===== config.mk =====
export PLATFORM = asap7
export DESIGN_NAME = sensor_line_reader_flat
export DESIGN_NICKNAME = d
export VERILOG_FILES = /design/src/rtl/sensor_line_reader_if.sv /design/src/rtl/sensor_line_reader.sv /design/src/flat_wrapper.sv
export SDC_FILE = /design/constraint.sdc
export NUM_CORES = 1
export LEC_CHECK = 0
export BUFFER_PORTS_ARGS = -buffer_cell BUFx4_ASAP7_75t_R
export CAP_MARGIN = 40
export CORE_MARGIN = 1.5
export CORE_UTILIZATION = 45
export CORNER = WC
export DETAILED_ROUTE_END_ITERATION = 16
export PLACE_DENSITY = 0.73
export SETUP_SLACK_MARGIN = 2.0
export SKIP_CTS_REPAIR_TIMING = 1
export SLEW_MARGIN = 30
export SYNTH_ARGS = -nofsm -noshare
export SYNTH_HDL_FRONTEND = slang
export SYNTH_SLANG_ARGS = --single-unit

===== constraint.sdc =====
# times in ps, capacitances in fF
create_clock -name clk -period 555 [get_ports clk]
set_input_delay 138.75 -clock clk [delete_from_list [all_inputs] [get_ports clk]]
set_output_delay 138.75 -clock clk [all_outputs]
set_load 0.5 [all_outputs]

===== src/rtl/sensor_line_reader_if.sv =====
// Output stream bundle for the sensor line reader.
// Valid/ready handshake with an end-of-burst flag.
interface sensor_line_reader_if #(
  parameter int DATA_WIDTH = 8
);
  logic [DATA_WIDTH-1:0] data;
  logic                  valid;
  logic                  ready;
  logic                  last;

  modport master (
    output data,
    output valid,
    output last,
    input  ready
  );

  modport slave (
    input  data,
    input  valid,
    input  last,
    output ready
  );
endinterface


===== src/rtl/sensor_line_reader.sv =====
// Burst reader for the sensor line memory.
// Hides the 1-cycle RAM latency behind a 2-entry credit-gated FIFO.
module sensor_line_reader #(
  parameter  int DATA_WIDTH = 8,
  parameter  int MEM_DEEP   = 256,
  parameter  int LEN_WIDTH  = 9,
  localparam int AW         = $clog2(MEM_DEEP)
) (
  input  logic                  clk,
  input  logic                  rst,
  input  logic                  start_i,
  input  logic [AW-1:0]         base_addr_i,
  input  logic [LEN_WIDTH-1:0]  len_i,
  output logic                  busy_o,
  output logic                  done_o,
  output logic [AW-1:0]         mem_raddr_o,
  output logic                  mem_ren_o,
  input  logic [DATA_WIDTH-1:0] mem_dout_i,
  sensor_line_reader_if.master  m
);

  typedef enum logic [1:0] {
    IDLE,
    READ,
    DRAIN
  } state_t;

  state_t                state_q, state_d;
  logic [AW-1:0]         addr_q, addr_d;
  logic [LEN_WIDTH-1:0]  rd_left_q, rd_left_d;
  logic [LEN_WIDTH-1:0]  out_left_q, out_left_d;
  logic                  inflight_q;
  logic                  done_q, done_d;
  logic [1:0]            cnt_q, cnt_d;
  logic [DATA_WIDTH-1:0] fifo0_q, fifo0_d;
  logic [DATA_WIDTH-1:0] fifo1_q, fifo1_d;

  logic       ren;
  logic       pop;
  logic       push;
  logic       accept;
  logic       zero_cmd;
  logic [2:0] occ;
  logic [1:0] slot;

  assign pop      = (cnt_q != 2'd0) & m.ready;
  assign push     = inflight_q;
  assign accept   = (state_q == IDLE) & start_i
                  & (len_i != '0);
  assign zero_cmd = (state_q == IDLE) & start_i
                  & (len_i == '0);
  // words already owed to the FIFO once this cycle's pop retires
  assign occ      = {1'b0, cnt_q}
                  + {2'b0, inflight_q}
                  - {2'b0, pop};

  always_ff @(posedge clk or posedge rst) begin
    if (rst) state_q <= IDLE;
    else     state_q <= state_d;
  end

  always_comb begin
    state_d = state_q;
    unique case (state_q)
      IDLE:  if (accept) state_d = READ;
      READ:  if (ren && rd_left_q == LEN_WIDTH'(1))
               state_d = DRAIN;
      DRAIN: if (pop && out_left_q == LEN_WIDTH'(1))
               state_d = IDLE;
      default: state_d = IDLE;
    endcase
  end

  always_comb begin
    ren    = (state_q == READ) & (occ < 3'd2);
    busy_o = (state_q != IDLE);
  end

  always_comb begin
    addr_d     = addr_q;
    rd_left_d  = rd_left_q;
    out_left_d = out_left_q;
    if (accept) begin
      addr_d     = base_addr_i;
      rd_left_d  = len_i;
      out_left_d = len_i;
    end else begin
      if (ren) begin
        addr_d    = (addr_q == AW'(MEM_DEEP - 1))
                  ? '0 : addr_q + AW'(1);
        rd_left_d = rd_left_q - LEN_WIDTH'(1);
      end
      if (pop && out_left_q != '0)
        out_left_d = out_left_q - LEN_WIDTH'(1);
    end
    done_d = zero_cmd
           | ((state_q == DRAIN) & pop
              & (out_left_q == LEN_WIDTH'(1)));
  end

  // head is always fifo0; a pop shifts, a push fills the next free slot
  always_comb begin
    fifo0_d = fifo0_q;
    fifo1_d = fifo1_q;
    slot    = cnt_q - {1'b0, pop};
    cnt_d   = cnt_q + {1'b0, push} - {1'b0, pop};
    if (pop) fifo0_d = fifo1_q;
    if (push) begin
      if (slot == 2'd0) fifo0_d = mem_dout_i;
      else              fifo1_d = mem_dout_i;
    end
  end

  always_ff @(posedge clk or posedge rst) begin
    if (rst) begin
      addr_q     <= '0;
      rd_left_q  <= '0;
      out_left_q <= '0;
      inflight_q <= 1'b0;
      done_q     <= 1'b0;
      cnt_q      <= 2'd0;
      fifo0_q    <= '0;
      fifo1_q    <= '0;
    end else begin
      addr_q     <= addr_d;
      rd_left_q  <= rd_left_d;
      out_left_q <= out_left_d;
      inflight_q <= ren;
      done_q     <= done_d;
      cnt_q      <= cnt_d;
      fifo0_q    <= fifo0_d;
      fifo1_q    <= fifo1_d;
    end
  end

  assign done_o      = done_q;
  assign mem_raddr_o = addr_q;
  assign mem_ren_o   = ren;
  assign m.data      = fifo0_q;
  assign m.valid     = (cnt_q != 2'd0);
  assign m.last      = m.valid
                     & (out_left_q == LEN_WIDTH'(1));

endmodule


===== src/flat_wrapper.sv =====
// flat-port wrapper written by rule: the top's interface ports become plain ports
module sensor_line_reader_flat 
#(
  parameter  int DATA_WIDTH = 8,
  parameter  int MEM_DEEP   = 256,
  parameter  int LEN_WIDTH  = 9,
  localparam int AW         = $clog2(MEM_DEEP)
)
  (clk, rst, start_i, base_addr_i, len_i, busy_o, done_o, mem_raddr_o, mem_ren_o, mem_dout_i, m_data, m_valid, m_last, m_ready);
  sensor_line_reader_if #(.DATA_WIDTH(DATA_WIDTH)) m_i ();
  input  logic clk;
  input  logic rst;
  input  logic start_i;
  input  logic [AW-1:0] base_addr_i;
  input  logic [LEN_WIDTH-1:0] len_i;
  output logic busy_o;
  output logic done_o;
  output logic [AW-1:0] mem_raddr_o;
  output logic mem_ren_o;
  input  logic [DATA_WIDTH-1:0] mem_dout_i;
  output wire logic [$bits(m_i.data)-1:0] m_data;
  output wire logic [$bits(m_i.valid)-1:0] m_valid;
  output wire logic [$bits(m_i.last)-1:0] m_last;
  input wire logic [$bits(m_i.ready)-1:0] m_ready;
  assign m_data = m_i.data;
  assign m_valid = m_i.valid;
  assign m_last = m_i.last;
  assign m_i.ready = m_ready;
  sensor_line_reader #(.DATA_WIDTH(DATA_WIDTH), .MEM_DEEP(MEM_DEEP), .LEN_WIDTH(LEN_WIDTH)) u_core (.clk(clk), .rst(rst), .start_i(start_i), .base_addr_i(base_addr_i), .len_i(len_i), .busy_o(busy_o), .done_o(done_o), .mem_raddr_o(mem_raddr_o), .mem_ren_o(mem_ren_o), .mem_dout_i(mem_dout_i), .m(m_i));
endmodule

==> impl_metrics.env, run 1 <==
export IMPL_synth_seq_cells=48
export IMPL_initial_core_util_pct=46.6
export IMPL_final_nets=421
export IMPL_core_area_um2=86.8
export IMPL_async_reset_ff_share_pct=100
export IMPL_crit_family="simple AND/OR/NAND/NOR gates"
export IMPL_setup_worst_path_end_class="output pin"
export IMPL_drt_initial_drc_count=89
export IMPL_dr_pass1_iters=3
export IMPL_synthFlopType="DFFASRHQNx1"
export IMPL_rows=34
export IMPL_wl_per_cell_um=1.77
export IMPL_status="finished, final reports clean"
export IMPL_netlist_area_um2=40.5
export IMPL_hpwlAfterDp_um=607
export IMPL_insertion_delay_ps=84
export IMPL_regArea_um2=18.2
export IMPL_p_leak_nw=462
export IMPL_drcViolationCount=0
export IMPL_finalCritPeriodShare_pct=95.8
export IMPL_slew_headroom_pct=41.6
export IMPL_path_cells="NAND2x2 -> AND4x1 -> AND4x2 -> BUFx4f"
export IMPL_syn_avg_cell_area_um2=0.142
export IMPL_crit_required_ps=416
export IMPL_postRouteAntennaNets=0
export IMPL_syn_inst=285
export IMPL_clockBufferDepth=2
export IMPL_area_growth_syn_to_layout_pct=22.8
export IMPL_path_clk_slew_ps=64
export IMPL_arrival_ps=393
export IMPL_cp_max_fo=6
export IMPL_clock_sinks=48
export IMPL_fmax_mhz=1880
export IMPL_grt_busiest_layer="M2"
export IMPL_cts_buffers=5
export IMPL_pin_count=50
export IMPL_p_total_uw=486
export IMPL_layout_drive_gt1_share_pct=32.3
export IMPL_path_class="flip-flop to output pin"
export IMPL_slowest_stage="DFFASRHQNx1"
export IMPL_cts_tree="done"
export IMPL_m3_usage_pct=12.3
export IMPL_htree_levels=2
export IMPL_gp_congestion=0.545
export IMPL_tightest_slew_ps=187
export IMPL_final_area_um2=49.7
export IMPL_port_buffer_count=49
export IMPL_cp_buffers_inverters=1
export IMPL_max_vdd_ir_drop_mv=2.46
export IMPL_drv_slew=0
export IMPL_skew_ps=9.49
export IMPL_cp_start_kind="flip-flop"
export IMPL_hp_class="input pin to flip-flop"
export IMPL_grt_setup_unrepaired="no"
export IMPL_overflow=0
export IMPL_grt_pass1_vias=2735
export IMPL_grt_usage_pct=6.41
export IMPL_fill_cells=494
export IMPL_max_cap_viol_count=0
export IMPL_grtUsagem4_pct=2.14
export IMPL_via_per_inst=6.57
export IMPL_slowest_delay_ps=139
export IMPL_grt_max_degree=28
export IMPL_cts_root_buf="BUFx2"
export IMPL_die_w_um=12.5
export IMPL_fp_dieArea_um2=156
export IMPL_hold_violations=0
export IMPL_vias=3031
export IMPL_m2_usage_pct=14.7
export IMPL_ys_types=34
export IMPL_die_h_um=12.5
export IMPL_setup_violations=0
export IMPL_grt_first_pass_wirelength_mm=1.29
export IMPL_multiInputGateArea_um2=18.2
export IMPL_p_per_area_nw_per_um2=9780
export IMPL_wirelength_um=815
export IMPL_dpl_instance_area_um2=48.0
export IMPL_min_period_ps=532
export IMPL_diodes=0
export IMPL_seq_area_frac_synth_pct=45.0
export IMPL_ys_warn_count=1
==> worst paths after layout <==
| check | startpoint | to | slack (ps) | cells past startpoint |
|---|---|---|---|---|
| hold / removal | mem_dout_i[3] | u_core.m.data[3] | 86 | 2 |
| setup / recovery | u_core.cnt_q[0] | m_last | 23 | 4 |
| min in group asynchronous | rst | u_core.mem_raddr_o[5] | 100 | 2 |
| max in group asynchronous | rst | u_core.out_left_q[1] | 304 | 3 |
| hold reg to reg | u_core.rd_left_q[2] | u_core.rd_left_q[2] | 94 | 1 |
| setup reg to reg | u_core.cnt_q[0] | u_core.rd_left_q[6] | 65 | 7 |
==> report_power, final <==
part / internal [mW] / switching, mW / total (mW)
logic: 0.154 / 0.120 / 0.274
clock network: 0.0152 / 0.0247 / 0.0400
registers: 0.136 / 0.0352 / 0.172
total: 0.306 / 0.180 / 0.486
==> worst register-to-register path, delay by kind of cell, from the launching register on <==
kind,cells,stage delay [ps]
buffers and inverters,2,63
AO/OA/AOI/OAI,5,264
flip-flops,1,139
==> cell usage in the layout (no fill, tap or decap), types with 3 or more instances in the layout <==
cell | Yosys | layout
DFFASRHQNx1 | 48 | 48
TIEHIx1 | 1 | 48
BUFx4 | 0 | 47
INVx1 | 43 | 42
AO21x1 | 39 | 39
BUFx2 | 6 | 25
NAND2x1 | 21 | 21
AO32x1 | 13 | 13
AND3x1 | 11 | 11
OA21x2 | 11 | 11
OR3x1 | 8 | 8
AO21x2 | 8 | 8
AND4x1 | 9 | 8
OA211x2 | 8 | 8
AND2x2 | 6 | 6
XNOR2x2 | 6 | 6
OAI21x1 | 5 | 5
NOR2x1 | 5 | 5
OR2x2 | 4 | 4
OR4x1 | 3 | 3
AND5x1 | 3 | 3
AOI21x1 | 3 | 3
==> registers in the layout, summed over array words and instances (netlist names) <==
name	count
u_core.cnt_q	2
u_core.m.data	8
u_core.mem_raddr_o	8
u_core.rd_left_q	9
u_core.fifo1_q	8
u_core.out_left_q	9
u_core.done_o	1
u_core.state_q	2
u_core.inflight_q	1
==> Yosys cell counts (2+ instances only) <==
cell,n,area share [%]
INVx1,43,4.6
DFFASRHQNx1,48,45
AO22x1,2,0.65
AO32x1,13,3.7
AND4x1,9,2.3
AND3x1,11,2.4
NAND2x2,2,0.72
NAND2x1,21,4.5
OA211x2,8,2.3
OAI21x1,5,1.4
BUFx12f,2,1.3
AO221x1,2,0.72
NOR2x1,5,1.1
AND5x1,3,0.86
AND2x2,6,1.3
BUFx6f,7,2.5
AOI211x1,2,0.86
BUFx2,6,1.1
OR2x2,4,0.86
AO21x1,39,8.4
OR4x1,3,0.76
AOI21x1,3,0.86
AO21x2,8,2.0
OR3x1,8,1.7
XNOR2x2,6,2.4
OA21x2,11,2.8
==> cells by family after synthesis <==
family / Yosys count / share of synthesized area (%)
compound gates: 96 / 25.2
simple gates: 73 / 16.9
buf+inv: 60 / 10.0
flops: 48 / 45.0
xor+xnor: 7 / 2.81
other cells: 1 / 0.108
==> per-layer routing <==
layer	wire [µm]	up-vias
M6	0	0
M1	-	1153
M4	68	37
M7	0	-
M3	390	162
M2	316	1679
M5	39	0
==> cell type report <==
type	count	area share, %
clock buffers	7	1.29
repair buffers	69	13.1
inverters	44	4.02
flip-flops and latches	48	36.6
tie cells	48	4.22
clock inverters	1	0.147
multi-input cells	176	36.6
well taps	68	3.99
==> stage by stage <==
step	TNS (ps)	instances	setup WS, ps	hold slack, ps	util (%)
after global routing	0	461	6.31	75.8	57.3
after global placement	0	440	71.4	94.1	55.3
after detailed placement	0	440	64.6	95.3	55.3
after CTS	-35.4	448	-21.1	82.2	56.2
final	0	461	23.2	86.0	57.3
after floorplan	0	332	122	86.9	-
Note: power is estimated with default switching activity, not from simulation.
==> inputs of run 2 (changes only) <==
--- a/config.mk
+++ b/config.mk
@@ -11,7 +11,8 @@
 export CORE_UTILIZATION = 45
 export CORNER = WC
 export DETAILED_ROUTE_END_ITERATION = 16
-export PLACE_DENSITY = 0.73
+export HOLD_SLACK_MARGIN = 12.0
+export PLACE_DENSITY = 0.76
 export SETUP_SLACK_MARGIN = 2.0
 export SKIP_CTS_REPAIR_TIMING = 1
 export SLEW_MARGIN = 30
==> constraint.sdc (replaced) <==
# times in ps, capacitances in fF
create_clock -name clk -period 450 [get_ports clk]
set_input_delay 112.5 -clock clk [delete_from_list [all_inputs] [get_ports clk]]
set_output_delay 112.5 -clock clk [all_outputs]
set_load 0.5 [all_outputs]
==> run 2 against run 1 <==
Effect of this change: the run now ends with setup timing unresolved; critical path type unchanged; final cell count up 1.7%; largest cell class unchanged; sequential power grew 23%; critical endpoint is now mem_ren_o; flip-flop and latch count stayed put; non-clock buffer count increased by 8; final area grew 1.7%; first-iteration DRC count is 15% higher; critical path depth grew 1; clock power grew 19%; clock skew decreased by 0.86 ps; combinational power up 30%; die area did not move.
==> impl_metrics.env, run 2 (synthesized netlist as in run 1, its figures left out) <==
export IMPL_slew_headroom_pct=46.5
export IMPL_htree_levels=2
export IMPL_violations="setup timing"
export IMPL_reg_largest_list="u_core.out_left_q: 9 flops, u_core.rd_left_q: 9 flops"
export IMPL_clockBufferDepth=2
export IMPL_crit_required_ps=338
export IMPL_layout_drive_gt1_share_pct=33.7
export IMPL_fmax_mhz=1970
export IMPL_cts_buffers=5
export IMPL_hold_violations=0
export IMPL_reg2regPathDepth=8
export IMPL_cts_tree="done"
export IMPL_arrival_ps=394
export IMPL_path_class="flip-flop to output pin"
export IMPL_grt_pass1_vias=2854
export IMPL_postRouteAntennaNets=0
export IMPL_timing_final_ws_setup_ps=-56.7
export IMPL_grt_setup_unrepaired="yes"
export IMPL_drv_slew=0
export IMPL_clock_sinks=48
export IMPL_reg2reg_to="u_core.mem_raddr_o[1]"
export IMPL_hp_class="input pin to flip-flop"
export IMPL_r2r_slack_ps=8
export IMPL_hpwlAfterDp_um=619
export IMPL_core_area_um2=86.8
export IMPL_skew_ps=8.63
export IMPL_gp_congestion=0.570
export IMPL_die_h_um=12.5
export IMPL_min_period_ps=507
export IMPL_pin_count=50
export IMPL_status="finished with violations"
export IMPL_rows=34
export IMPL_dpl_instance_area_um2=48.9
export IMPL_drt_initial_drc_count=102
export IMPL_max_cap_viol_count=0
export IMPL_diodes=0
export IMPL_cts_root_buf="BUFx2"
export IMPL_wl_per_cell_um=1.75
export IMPL_insertion_delay_ps=83
export IMPL_final_area_um2=50.5
export IMPL_area_growth_syn_to_layout_pct=24.9
export IMPL_dr_pass1_iters=4
export IMPL_vias=3070
export IMPL_final_nets=429
export IMPL_tightest_slew_ps=171
export IMPL_die_w_um=12.5
export IMPL_p_leak_nw=479
export IMPL_startpoint="u_core.cnt_q[0]"
export IMPL_initial_core_util_pct=46.6
export IMPL_port_buffer_count=49
export IMPL_grt_first_pass_wirelength_mm=1.30
export IMPL_cp_start_kind="flip-flop"
export IMPL_final_cell_mix="DFFASRHQNx1, TIEHIx1, BUFx4"
export IMPL_path_clk_slew_ps=63
export IMPL_cp_max_fo=6
export IMPL_dp_cells=450
export IMPL_drcViolationCount=0
export IMPL_max_vdd_ir_drop_mv=3.23
export IMPL_r2r_start="u_core.cnt_q[0]"
export IMPL_wirelength_um=820
export IMPL_p_per_area_nw_per_um2=12100
export IMPL_via_per_inst=6.55
export IMPL_fp_dieArea_um2=156
export IMPL_grt_usage_pct=6.41
export IMPL_setup_violations=2
export IMPL_finalSetupTns_ps=-105
export IMPL_grt_max_degree=49
export IMPL_overflow=0
export IMPL_setup_worst_path_end_class="output pin"
export IMPL_final_cells=469
export IMPL_finalCritPeriodShare_pct=113
export IMPL_endpoint="mem_ren_o"
run 2: changes by cell type in the layout (fill, tap and decap cells not counted):
| cell | before | now |
|---|---|---|
| BUFx10 | 1 | 0 |
| BUFx2 | 25 | 31 |
| BUFx4f | 2 | 0 |
| BUFx6f | 0 | 5 |
| BUFx8 | 0 | 1 |
| INVx3 | 1 | 0 |
run 2: layer usage:
layer	routed length [µm]	global-route usage (%)
M4	77	1.56
M5	40	2.09
M3	417	13.3
M7	0	0
M6	0	0
M2	284	14.3
run 2: power by group:
part / internal [mW] / switching, mW / total [mW]
sequential: 0.168 / 0.0427 / 0.211
clock: 0.0181 / 0.0297 / 0.0478
combinational: 0.202 / 0.152 / 0.355
run 2: final cells by class:
class | instances | area (µm²)
sequential | 48 | 18.2
inverter | 44 | 2.00
tie | 48 | 2.10
tap | 68 | 1.98
clock buffer | 8 | 0.685
multi-input combinational | 176 | 18.2
timing repair buffer | 77 | 7.39
fill | 463 | 36.2
run 2: critical path, stage by stage (launching register included):
cell and delay (ps):
DFFASRHQNx1 132, OA21x2 52, AO21x2 48, NAND2x2 33, INVx5 19, BUFx6f 27
run 2: worst min-delay path by stage:
stage | startpoint | end | slack (ps) | cells past startpoint
floorplan | u_core.rd_left_q[2] | u_core.rd_left_q[2] | 87 | 1
global placement | u_core.rd_left_q[2] | u_core.rd_left_q[2] | 93 | 1
detailed placement | u_core.rd_left_q[2] | u_core.rd_left_q[2] | 94 | 1
CTS | mem_dout_i[1] | u_core.m.data[1] | 59 | 2
global route | mem_dout_i[1] | u_core.m.data[1] | 54 | 2
finish | mem_dout_i[1] | u_core.m.data[1] | 61 | 2
run 2: through the flow:
step / setup slack, ps / power, mW / hold WS [ps] / util [%]
floorplan: 43.5 / 0.496 / 86.9 / -
global placement: 20.5 / 0.543 / 93.1 / 56.3
detailed placement: 19.6 / 0.548 / 93.5 / 56.3
CTS: -84.9 / 0.595 / 58.6 / 57.1
global route: -71.5 / 0.638 / 53.8 / 58.3
finish: -56.7 / 0.614 / 60.9 / 58.3
